==> src/rtl/reg_bank_arbiter_if.sv <==
// Request, response and bank bus bundle for reg_bank_arbiter.
// The slave modport is the arbiter; the master modport is the requesters plus the bank.
interface reg_bank_arbiter_if #(
  parameter int WIDTH = 16,
  parameter int AW    = 3
);
  logic             req0_valid;
  logic             req0_we;
  logic [AW-1:0]    req0_addr;
  logic [WIDTH-1:0] req0_wdata;
  logic             req0_ready;

  logic             req1_valid;
  logic             req1_we;
  logic [AW-1:0]    req1_addr;
  logic [WIDTH-1:0] req1_wdata;
  logic             req1_ready;

  logic             rsp0_valid;
  logic             rsp1_valid;
  logic [WIDTH-1:0] rsp_rdata;

  logic             bank_load;
  logic [AW-1:0]    bank_addr;
  logic [WIDTH-1:0] bank_din;
  logic [WIDTH-1:0] bank_dout;

  modport master (
    output req0_valid, req0_we, req0_addr, req0_wdata,
    output req1_valid, req1_we, req1_addr, req1_wdata,
    input  req0_ready, req1_ready,
    input  rsp0_valid, rsp1_valid, rsp_rdata,
    input  bank_load, bank_addr, bank_din,
    output bank_dout
  );

  modport slave (
    input  req0_valid, req0_we, req0_addr, req0_wdata,
    input  req1_valid, req1_we, req1_addr, req1_wdata,
    output req0_ready, req1_ready,
    output rsp0_valid, rsp1_valid, rsp_rdata,
    output bank_load, bank_addr, bank_din,
    input  bank_dout
  );
endinterface

==> src/rtl/reg_bank_arbiter.sv <==
// Round-robin arbiter sharing one register bank between two requesters.
// Reads stall while a recent write to the same address is still propagating.
module reg_bank_arbiter #(
  parameter int WIDTH  = 16,
  parameter int AW     = 3,
  parameter int WR_LAT = 2
) (
  input logic               clk,
  input logic               rst,
  reg_bank_arbiter_if.slave bus
);
  // With WR_LAT = 1 a single dummy entry exists but never holds a valid write.
  localparam int HL = (WR_LAT > 1) ? WR_LAT - 1 : 1;
  localparam logic HIST_EN = (WR_LAT > 1);

  logic [HL-1:0]         hv_q, hv_d;
  logic [HL-1:0][AW-1:0] ha_q, ha_d;
  logic                  last_q, last_d;
  logic                  rsp0_q, rsp0_d;
  logic                  rsp1_q, rsp1_d;
  logic [WIDTH-1:0]      rdata_q, rdata_d;

  logic             blk0, blk1;
  logic             el0, el1;
  logic             g0, g1;
  logic             g_any, g_we;
  logic [AW-1:0]    g_addr;
  logic [WIDTH-1:0] g_wdata;

  // Read-after-write hazard: compare each read address to the write history.
  always_comb begin
    blk0 = 1'b0;
    blk1 = 1'b0;
    for (int i = 0; i < HL; i++) begin
      if (hv_q[i] && ha_q[i] == bus.req0_addr)
        blk0 = 1'b1;
      if (hv_q[i] && ha_q[i] == bus.req1_addr)
        blk1 = 1'b1;
    end
  end

  // Eligibility and round-robin grant; last_q = 1 means req1 won last.
  always_comb begin
    el0 = bus.req0_valid && (bus.req0_we || !blk0);
    el1 = bus.req1_valid && (bus.req1_we || !blk1);
    g0  = !rst && el0 && (!el1 || last_q);
    g1  = !rst && el1 && (!el0 || !last_q);
  end

  // Mux the granted request onto the bank and drive the handshake outputs.
  always_comb begin
    g_any   = g0 || g1;
    g_we    = 1'b0;
    g_addr  = '0;
    g_wdata = '0;
    unique case (1'b1)
      g0: begin
        g_we    = bus.req0_we;
        g_addr  = bus.req0_addr;
        g_wdata = bus.req0_wdata;
      end
      g1: begin
        g_we    = bus.req1_we;
        g_addr  = bus.req1_addr;
        g_wdata = bus.req1_wdata;
      end
      default: ;
    endcase
    bus.req0_ready = g0;
    bus.req1_ready = g1;
    bus.bank_load  = g_any && g_we;
    bus.bank_addr  = g_addr;
    bus.bank_din   = (g_any && g_we) ? g_wdata : '0;
  end

  // Next state: fairness pointer, read response capture, write history shift.
  always_comb begin
    last_d  = last_q;
    rsp0_d  = g0 && !bus.req0_we;
    rsp1_d  = g1 && !bus.req1_we;
    rdata_d = rdata_q;
    if (g0)
      last_d = 1'b0;
    if (g1)
      last_d = 1'b1;
    if (rsp0_d || rsp1_d)
      rdata_d = bus.bank_dout;
    hv_d    = '0;
    ha_d    = '0;
    hv_d[0] = HIST_EN && g_any && g_we;
    ha_d[0] = g_addr;
    for (int i = 1; i < HL; i++) begin
      hv_d[i] = hv_q[i-1];
      ha_d[i] = ha_q[i-1];
    end
  end

  // State registers with synchronous reset.
  always_ff @(posedge clk) begin
    if (rst) begin
      hv_q    <= '0;
      ha_q    <= '0;
      last_q  <= 1'b1;
      rsp0_q  <= 1'b0;
      rsp1_q  <= 1'b0;
      rdata_q <= '0;
    end else begin
      hv_q    <= hv_d;
      ha_q    <= ha_d;
      last_q  <= last_d;
      rsp0_q  <= rsp0_d;
      rsp1_q  <= rsp1_d;
      rdata_q <= rdata_d;
    end
  end

  // Registered response outputs.
  always_comb begin
    bus.rsp0_valid = rsp0_q;
    bus.rsp1_valid = rsp1_q;
    bus.rsp_rdata  = rdata_q;
  end
endmodule

==> src/flat_wrapper.sv <==
// flat-port wrapper written by rule: the top's interface ports become plain ports
module reg_bank_arbiter_flat 
#(
  parameter int WIDTH  = 16,
  parameter int AW     = 3,
  parameter int WR_LAT = 2
)
  (clk, rst, bus_req0_valid, bus_req0_we, bus_req0_addr, bus_req0_wdata, bus_req1_valid, bus_req1_we, bus_req1_addr, bus_req1_wdata, bus_req0_ready, bus_req1_ready, bus_rsp0_valid, bus_rsp1_valid, bus_rsp_rdata, bus_bank_load, bus_bank_addr, bus_bank_din, bus_bank_dout);
  reg_bank_arbiter_if #(.WIDTH(WIDTH), .AW(AW)) bus_i ();
  input logic clk;
  input logic rst;
  input wire logic [$bits(bus_i.req0_valid)-1:0] bus_req0_valid;
  input wire logic [$bits(bus_i.req0_we)-1:0] bus_req0_we;
  input wire logic [$bits(bus_i.req0_addr)-1:0] bus_req0_addr;
  input wire logic [$bits(bus_i.req0_wdata)-1:0] bus_req0_wdata;
  input wire logic [$bits(bus_i.req1_valid)-1:0] bus_req1_valid;
  input wire logic [$bits(bus_i.req1_we)-1:0] bus_req1_we;
  input wire logic [$bits(bus_i.req1_addr)-1:0] bus_req1_addr;
  input wire logic [$bits(bus_i.req1_wdata)-1:0] bus_req1_wdata;
  output wire logic [$bits(bus_i.req0_ready)-1:0] bus_req0_ready;
  output wire logic [$bits(bus_i.req1_ready)-1:0] bus_req1_ready;
  output wire logic [$bits(bus_i.rsp0_valid)-1:0] bus_rsp0_valid;
  output wire logic [$bits(bus_i.rsp1_valid)-1:0] bus_rsp1_valid;
  output wire logic [$bits(bus_i.rsp_rdata)-1:0] bus_rsp_rdata;
  output wire logic [$bits(bus_i.bank_load)-1:0] bus_bank_load;
  output wire logic [$bits(bus_i.bank_addr)-1:0] bus_bank_addr;
  output wire logic [$bits(bus_i.bank_din)-1:0] bus_bank_din;
  input wire logic [$bits(bus_i.bank_dout)-1:0] bus_bank_dout;
  assign bus_i.req0_valid = bus_req0_valid;
  assign bus_i.req0_we = bus_req0_we;
  assign bus_i.req0_addr = bus_req0_addr;
  assign bus_i.req0_wdata = bus_req0_wdata;
  assign bus_i.req1_valid = bus_req1_valid;
  assign bus_i.req1_we = bus_req1_we;
  assign bus_i.req1_addr = bus_req1_addr;
  assign bus_i.req1_wdata = bus_req1_wdata;
  assign bus_req0_ready = bus_i.req0_ready;
  assign bus_req1_ready = bus_i.req1_ready;
  assign bus_rsp0_valid = bus_i.rsp0_valid;
  assign bus_rsp1_valid = bus_i.rsp1_valid;
  assign bus_rsp_rdata = bus_i.rsp_rdata;
  assign bus_bank_load = bus_i.bank_load;
  assign bus_bank_addr = bus_i.bank_addr;
  assign bus_bank_din = bus_i.bank_din;
  assign bus_i.bank_dout = bus_bank_dout;
  reg_bank_arbiter #(.WIDTH(WIDTH), .AW(AW), .WR_LAT(WR_LAT)) u_core (.clk(clk), .rst(rst), .bus(bus_i));
endmodule
==> config.mk <==
export PLATFORM = ihp-sg13g2
export DESIGN_NAME = reg_bank_arbiter_flat
export DESIGN_NICKNAME = d
export VERILOG_FILES = /design/src/rtl/reg_bank_arbiter_if.sv /design/src/rtl/reg_bank_arbiter.sv /design/src/flat_wrapper.sv
export SDC_FILE = /design/constraint.sdc
export NUM_CORES = 1
export LEC_CHECK = 0
export ABC_CLOCK_PERIOD_IN_PS = 1200
export CORE_MARGIN = 22
export CORE_UTILIZATION = 45
export CTS_BUF_LIST = sg13g2_buf_16
export DETAILED_ROUTE_END_ITERATION = 10
export DONT_BUFFER_PORTS = 1
export PLACE_DENSITY = 0.63
export SLEW_MARGIN = 20
export SYNTH_ARGS = -nofsm -noshare
export SYNTH_HDL_FRONTEND = slang
export SYNTH_SLANG_ARGS = --single-unit
==> constraint.sdc <==
create_clock -name clk -period 1.2 [get_ports clk]
set_clock_uncertainty 0.15 [all_clocks]
set_input_delay 0.06 -clock clk [delete_from_list [all_inputs] [get_ports clk]]
set_output_delay 0.06 -clock clk [all_outputs]
set_load 0.02 [all_outputs]
# Yosys cells after proc, flatten, opt, wreduce, memory -nomap -nowiden
# Cells that the tools add are included.
# op_classes
n_eq_ne	2
muxes	6
n_reduce_logical	26
# ops
op	count
16-bit one-hot mux with 2 select lines	1
16-bit 2-to-1 mux	1
1-bit logical AND	11
1-bit zero test	8
3-bit == test	2
1-bit logical OR	6
3-bit one-hot mux with 2 select lines	1
1-bit 2-to-1 mux	2
1-bit one-hot mux with 2 select lines	1
2-bit OR reduction	1
# word_totals
register_bits	23
input_bits	60
output_inout_bits	40
wordCells	40

# Depth between registers and ports, before layout
# Gate-level depths: netlist of run 1.
# logic_depth
ltp_word	12
ltp_mapped	7
depth_no_buf	5

# Worst setup path before layout of run 1
# OpenSTA, ideal clock, no wires.
# synth_timing
kind	register -> register
startpoint	reg u_core.ha_q[0] (netlist bit)
endpoint	reg u_core.rdata_q[0] (netlist: u_core.bus.rsp_rdata[0])
setup_time_ps	122
arrival_ps	1018
t_required_ps	928
setup_slack_ps	-90
path_stages_with_launch	8
path_buffers	2
period_less_slack_ps	1290
cell_sequence	dfrbpq_1 -> xnor2_1 -> nand4_1 -> and2_1 -> a22oi_1 -> buf_8 -> buf_8 -> mux2_1
# synth_between
elab_chain_cells	11
elab_cells_between_ends	23
cone_classes	eq/ne: 2; mux: 2; reduce/logical: 19
# synth_rtl
item	line_no	rtl
start: declaration	reg_bank_arbiter.sv:17	logic [HL-1:0][AW-1:0] ha_q, ha_d;
start signal: assignment	reg_bank_arbiter.sv:102	ha_q <= '0;
start signal: assignment	reg_bank_arbiter.sv:109	ha_q <= ha_d;
3-bit == test (on tied branches)	reg_bank_arbiter.sv:37, reg_bank_arbiter.sv:35	
1-bit logical AND (on tied branches)	reg_bank_arbiter.sv:37, reg_bank_arbiter.sv:35	
1-bit 2-to-1 mux (on tied branches)	reg_bank_arbiter.sv:37, reg_bank_arbiter.sv:35	
1-bit zero test (on tied branches)	reg_bank_arbiter.sv:45, reg_bank_arbiter.sv:44	
1-bit logical OR (on tied branches)	reg_bank_arbiter.sv:45, reg_bank_arbiter.sv:44	
1-bit logical AND (on tied branches)	reg_bank_arbiter.sv:45, reg_bank_arbiter.sv:44	
1-bit zero test (on tied branches)	reg_bank_arbiter.sv:46, reg_bank_arbiter.sv:47	
1-bit logical OR (on tied branches)	reg_bank_arbiter.sv:46, reg_bank_arbiter.sv:47	
1-bit logical AND (on tied branches)	reg_bank_arbiter.sv:46, reg_bank_arbiter.sv:47	
1-bit logical AND (on tied branches)	reg_bank_arbiter.sv:79, reg_bank_arbiter.sv:80	
1-bit logical OR (*)	reg_bank_arbiter.sv:86	if (rsp0_d || rsp1_d)
end signal: assignment	reg_bank_arbiter.sv:113	rdata_q <= rdata_d;
end: declaration	reg_bank_arbiter.sv:21	logic [WIDTH-1:0] rdata_q, rdata_d;
# Every way passes the cells marked *; elsewhere a longest branch is shown, timed or not.
# A chain may end at the register's enable or synchronous reset.

# Final worst setup path of run 1
# layout_timing
startpoint	reg u_core.ha_q[1] (netlist bit)
endpoint	out bus_bank_addr[2]
# layout_between
elab_chain_cells	10
elab_cells_between_ends	21
cone_classes	eq/ne: 2; mux: 3; reduce/logical: 16
# layout_rtl
item	line_no	rtl
3-bit == test (on tied branches)	reg_bank_arbiter.sv:35, reg_bank_arbiter.sv:37	
1-bit logical AND (on tied branches)	reg_bank_arbiter.sv:35, reg_bank_arbiter.sv:37	
1-bit 2-to-1 mux (on tied branches)	reg_bank_arbiter.sv:35, reg_bank_arbiter.sv:37	
1-bit zero test (on tied branches)	reg_bank_arbiter.sv:44, reg_bank_arbiter.sv:45	
1-bit logical OR (on tied branches)	reg_bank_arbiter.sv:44, reg_bank_arbiter.sv:45	
1-bit logical AND (on tied branches)	reg_bank_arbiter.sv:44, reg_bank_arbiter.sv:45	
1-bit zero test (on tied branches)	reg_bank_arbiter.sv:47, reg_bank_arbiter.sv:46	
1-bit logical OR (on tied branches)	reg_bank_arbiter.sv:47, reg_bank_arbiter.sv:46	
1-bit logical AND (on tied branches)	reg_bank_arbiter.sv:47, reg_bank_arbiter.sv:46	
3-bit one-hot mux with 2 select lines (*)	reg_bank_arbiter.sv:56	unique case (1'b1)
end: declaration	flat_wrapper.sv:26	output wire logic [$bits(bus_i.bank_addr)-1:0] bus_bank_addr;
# Marked as above.

==> flow_metrics.py, run 1 <==
metrics = {
    "run_status": {
        "outcome": "finished, violations left",
        "violations": "setup timing",
    },
    "detailed_routing": {
        "routed_wirelength_mm": 7.97,
        "detailedRoute.firstPassIterationCount": 4,
        "num_vias": 1396,
        "viasPerCell": 5.39,
        "antenna_left": 0,
        "initialDrtViolationCount": 47,
        "route.detailed.wl_per_inst_um": 30.8,
        "route.detailed.drc": 0,
    },
    "finish": {
        "finalNetCount": 318,
        "final_common_cell": "nor2b_1",
        "drive_gt1_frac": 0.266,
        "final_cell_mix": "nor2b_1, dlygate4sd3_1, inv_1, tiehi",
        "syn2layout_area_growth_pct": 48.4,
        "design_area_um2": 4130,
        "number_of_antenna_diodes": 0,
        "final.fill_count": 274,
    },
    "clock_tree": {
        "clk_latency_ns": 0.13,
        "htree_num_levels": 2,
        "cts.clk_slew.worst_paths_ns": 0.02,
        "clk_root_buffer_cell": "buf_16",
        "tritoncts": "done",
        "cts-root-to-sink-buffers": 2,
        "tritoncts_sink_count": 23,
        "cts-buffers-inserted": 5,
    },
    "global_route": {
        "grt_overflow": 0,
        "first_global_vias": 1458,
        "maximum_number_of_pins_on_one_net_before_global_route_repair": 33,
        "antenna_found_initial": 0,
        "groute.usage.overall": 0.0706,
        "grt_pass1_wl_mm": 11.5,
    },
    "placement": {
        "detailed_place_hpwl_mm": 5.86,
        "portBuffers": 0,
        "post-place-ws_ns": -0.163,
        "dpl_cell_area_um2": 3060,
        "gpl.final_weighted_congestion": 0.655,
    },
    "sta": {
        "setup_viol": 45,
        "layout_worst_path_cycle_share": 1.17,
        "fanout_violations": 0,
        "rsz0062_at_grt": "true",
        "worst_slack_ns": -0.210,
        "max_slew.worst_pin.slew_ns": 0.235,
        "finalHoldViolations": 0,
        "timing.slew.headroom": 0.906,
        "final_layout_setup_total_negative_slack_ns": -6.64,
        "max_freq_ghz": 0.709,
        "slew_violations": 0,
        "final.min_clock_period_ns": 1.41,
    },
    "logic_synthesis": {
        "syn-cell-area_um2": 2780,
        "synth_seq_cells": 23,
        "post_synthesis_average_cell_area_um2": 15.7,
        "postSynthCellCount": 177,
        "synth.lib_cells_used.distinct": 25,
        "synth-seq-area-share": 0.405,
        "yosysWarningCount": 1,
    },
    "power_and_ir_drop": {
        "total_leakage_power_uw": 0.150,
        "design_power_total_uw": 2370,
        "powerDensity_nw_per_um2": 575,
        "vdd_ir_drop_max_v": 0.00311,
    },
    "setup_path": {
        "cp_cell_sequence": "xnor2_1 -> nand4_1 -> a21o_2 -> buf_2 -> nor3_2 -> a21o_2",
        "worst_path_class_setup": "reg2out",
        "worst_path_most_repeated_cell": "a21o_2",
        "cp-start-kind": "register",
        "cp_data_arrival_time_ns": 1.20,
        "worst_path_largest_cell_delay_ns": 0.25,
        "timing.critical_path.fanout_max": 8,
        "cp.required_ns": 0.99,
        "timing.critical_path.to_type": "primary output",
        "cpMaxStageDelayCell": "a21o_2",
    },
    "die": {
        "core_area_um2": 5910,
        "initial_utilization": 0.470,
        "fp.dieW_um": 123,
        "io_pins": 100,
        "std_cell_rows": 20,
        "tapCellCount": 0,
        "die_area_um2": 15000,
        "die_height_um": 123,
    },
    "min_path": {
        "worstHoldPathType": "in2reg",
    },
    "job": {
        "drv_cap": 0,
    },
}
repair_timing:
item | 4_1_cts | 5_1_grt
pin swaps | 13 | 7
setup endpoints to repair | 45 | 45
setup buffers | 11 | 2
endpoints found under the hold margin | 21 | 0
cloned | 0 | 0
hold buffers | 25 | 0
resized for setup | 43 | 14
through the flow:
step	hold WS [ns]	instances	utilization
5_1_grt	0.0421	259	0.698
4_1_cts	0.0275	252	0.671
2_1_floorplan	-0.0372	199	-
3_5_place_dp	-0.0309	209	0.517
6_report	0.0424	259	0.698
3_3_place_gp	-0.0288	209	0.517
cells by family after synthesis:
family,after synthesis,share of synthesized area
buffers and inverters,31,0.0901
other,1,0.00261
AND/OR/NAND/NOR,73,0.244
AO/OA/AOI/OAI,27,0.122
flip-flops,23,0.405
multiplexers,16,0.104
XOR/XNOR,6,0.0313
cell usage after synthesis (all sizes together):
cell type  count  area [um2]
dfrbpq        23        1130
nand4          2        21.8
nor2           2        14.5
buf           11         142
nor3          22         214
nor2b         36         327
mux2          16         290
xnor2          6        87.1
and3           1        12.7
tiehi          1        7.26
inv           20         109
a21oi          1        14.5
a22oi          1        10.8
nand2          5        36.3
o21ai          1        9.07
and2           1        9.07
a21o          24         305
or2            2        20.0
and4           1        14.5
nand3          1        9.07
metal layers:
layer   global-route usage  vias up  wire (um)
Metal5                   0        -          0
Metal4                   0        0        108
Metal3               0.102       29       3200
Metal2               0.192      627       4660
Metal1                   -      740          -
state kept, by name, indices dropped and copies added, names as in the netlist:
name	cells
u_core.bus.rsp_rdata	16
u_core.ha_q	3
u_core.bus.rsp0_valid	1
u_core.bus.rsp1_valid	1
u_core.hv_q	1
u_core.last_q	1
power by group:
group	internal (uW)	total, uW	switching (uW)
clock network	614	850	236
registers	1110	1150	46.3
logic	217	370	153
total	1940	2370	436
cell type report:
class,instances,area (um2),share of cell area
Clock inverter,3,16.3,0.00396
Sequential cell,23,1130,0.274
Inverter,20,109,0.0264
Tie cell,23,167,0.0405
Clock buffer,5,227,0.0550
Multi-Input combinational cell,122,1560,0.377
Timing Repair Buffer,63,918,0.223
critical path, delay by kind of cell, from the launching register on:
| kind | cells | cell delay, ns |
|---|---|---|
| xor gates and xnor gates | 1 | 0.10 |
| and+or+nand+nor | 2 | 0.27 |
| buffers and inverters | 1 | 0.12 |
| DFF | 1 | 0.19 |
| AOI/OAI and AO/OA | 2 | 0.39 |
worst paths after layout:
check | depth (start not counted) | startpoint | slack, ns | endpoint
worst max-delay path | 6 | u_core.ha_q[1] | -0.21 | bus_bank_addr[2]
worst min-delay path | 3 | rst | 0.04 | u_core.ha_q[2]
worst max register to register | 8 | u_core.ha_q[1] | -0.18 | u_core.bus.rsp_rdata[6]
worst min register to register | 1 | u_core.last_q | 0.20 | u_core.last_q
Power figures use the tool's default switching activity.
==> inputs of run 2 (changes only) <==
- CORE_MARGIN: 22 -> 24
==> run 2 against run 1 <==
  * The flow still finishes with violations (setup timing)
  * Clock power is essentially flat
  * Utilization shrank 1.4 points
  * Setup slack lost 0.028 ns
==> flow_metrics.py, run 2 (same netlist as run 1, synthesis figures left out) <==
metrics = {
    "run_status": {
        "outcome": "finished, violations left",
        "violations": "setup timing",
    },
    "sta": {
        "max_freq_ghz": 0.696,
        "timing.slew.headroom": 0.909,
        "slew_violations": 0,
        "final_layout_setup_total_negative_slack_ns": -7.80,
        "fanout_violations": 0,
        "setup_viol": 44,
        "finalHoldViolations": 0,
        "worst_slack_ns": -0.237,
        "finalHoldWorstSlack_ns": 0.0260,
        "final.min_clock_period_ns": 1.44,
        "max_slew.worst_pin.slew_ns": 0.228,
        "rsz0062_at_grt": "true",
        "layout_worst_path_cycle_share": 1.20,
    },
    "global_route": {
        "antenna_found_initial": 0,
        "first_global_vias": 1508,
        "groute.usage.overall": 0.0654,
        "maximum_number_of_pins_on_one_net_before_global_route_repair": 33,
        "grt_pass1_wl_mm": 11.2,
        "grt_overflow": 0,
    },
    "finish": {
        "final_cell_mix": "nor2b_1, dlygate4sd3_1, tiehi",
        "final_common_cell": "nor2b_1",
        "number_of_antenna_diodes": 0,
        "finalNetCount": 317,
        "final.fill_count": 285,
        "syn2layout_area_growth_pct": 45.4,
        "largest_reg_flops": 16,
        "drive_gt1_frac": 0.249,
        "final_cells": 257,
    },
    "detailed_routing": {
        "routed_wirelength_mm": 7.71,
        "route.detailed.wl_per_inst_um": 30.0,
        "initialDrtViolationCount": 82,
        "detailedRoute.firstPassIterationCount": 4,
        "antenna_left": 0,
        "viasPerCell": 5.46,
        "route.detailed.drc": 0,
        "num_vias": 1404,
    },
    "die": {
        "tapCellCount": 0,
        "io_pins": 100,
        "std_cell_rows": 20,
        "die_area_um2": 16000,
        "die_height_um": 127,
        "initial_utilization": 0.470,
        "fp.dieW_um": 127,
        "core_area_um2": 5910,
    },
    "setup_path": {
        "timing.critical_path.to_type": "primary output",
        "worst_path_class_setup": "reg2out",
        "timing.critical_path.fanout_max": 6,
        "cp-start-kind": "register",
        "cp_data_arrival_time_ns": 1.23,
        "cp.required_ns": 0.99,
    },
    "placement": {
        "placed_cells_incl_taps": 208,
        "detailed_place_hpwl_mm": 5.85,
        "gpl.final_weighted_congestion": 0.667,
        "portBuffers": 0,
    },
    "clock_tree": {
        "htree_num_levels": 2,
        "cts-root-to-sink-buffers": 2,
        "tritoncts_sink_count": 23,
        "clk_latency_ns": 0.13,
        "tritoncts": "done",
        "cts-buffers-inserted": 5,
        "cts.clk_slew.worst_paths_ns": 0.02,
        "clk_root_buffer_cell": "buf_16",
    },
    "job": {
        "drv_cap": 0,
    },
    "power_and_ir_drop": {
        "total_leakage_power_uw": 0.152,
        "powerDensity_nw_per_um2": 583,
        "design_power_total_uw": 2360,
        "vdd_ir_drop_max_v": 0.00410,
    },
    "min_path": {
        "worstHoldPathType": "in2reg",
    },
}
[run 2: path summary, 6_finish.rpt]
kind | from | end | slack [ns] | cells after the start
min reg2reg | u_core.last_q | u_core.last_q | 0.20 | 1
max reg2reg | u_core.ha_q[2] | u_core.bus.rsp_rdata[7] | -0.23 | 9
max | u_core.ha_q[2] | bus_bank_din[11] | -0.24 | 7
min | rst | u_core.ha_q[2] | 0.03 | 3
[run 2: per-stage QoR]
step                setup WS [ns]  cell area (um2)   util
floorplan                 -0.0621             3040      -
global placement           -0.120             3060  0.517
detailed placement         -0.165             3060  0.517
CTS                        -0.229             3940  0.666
global route               -0.312             4040  0.683
finish                     -0.237             4040  0.683
[run 2: cell type report]
cell class | count | area [um2] | area share
Multi-Input combinational cell | 122 | 1530 | 0.380
Sequential cell | 23 | 1130 | 0.280
Timing Repair Buffer | 62 | 864 | 0.214
Clock buffer | 5 | 227 | 0.0561
Tie cell | 23 | 167 | 0.0413
Inverter | 20 | 109 | 0.0269
Clock inverter | 2 | 10.9 | 0.00269
[run 2: critical path, cell delays in order, from the launching register on]
cell	delay (ns)
dfrbpq_2	0.18
buf_1	0.08
xnor2_1	0.09
nand4_1	0.13
a21o_2	0.23
buf_8	0.11
nor3_1	0.13
a21o_2	0.15
[run 2: what timing repair did]
item	4_1_cts	5_1_grt
setup buffers	12	0
endpoints found under the hold margin	21	1
pin swaps	29	10
gates resized for setup	35	8
gates cloned	0	0
hold buffers	24	1
setup endpoints to repair	44	45
[run 2: metal layers]
layer / global-route usage / routed length [um] / vias up / part of all wire
Metal5: 0 / 0 / - / 0
Metal3: 0.0985 / 3290 / 22 / 0.43
Metal4: 0 / 135 / 0 / 0.018
Metal2: 0.172 / 4290 / 641 / 0.56
Metal1: - / - / 741 / -
[run 2: power breakdown]
| group | internal, uW | switching [uW] |
|---|---|---|
| clock network | 611 | 242 |
| registers | 1100 | 47.1 |
| logic | 207 | 145 |
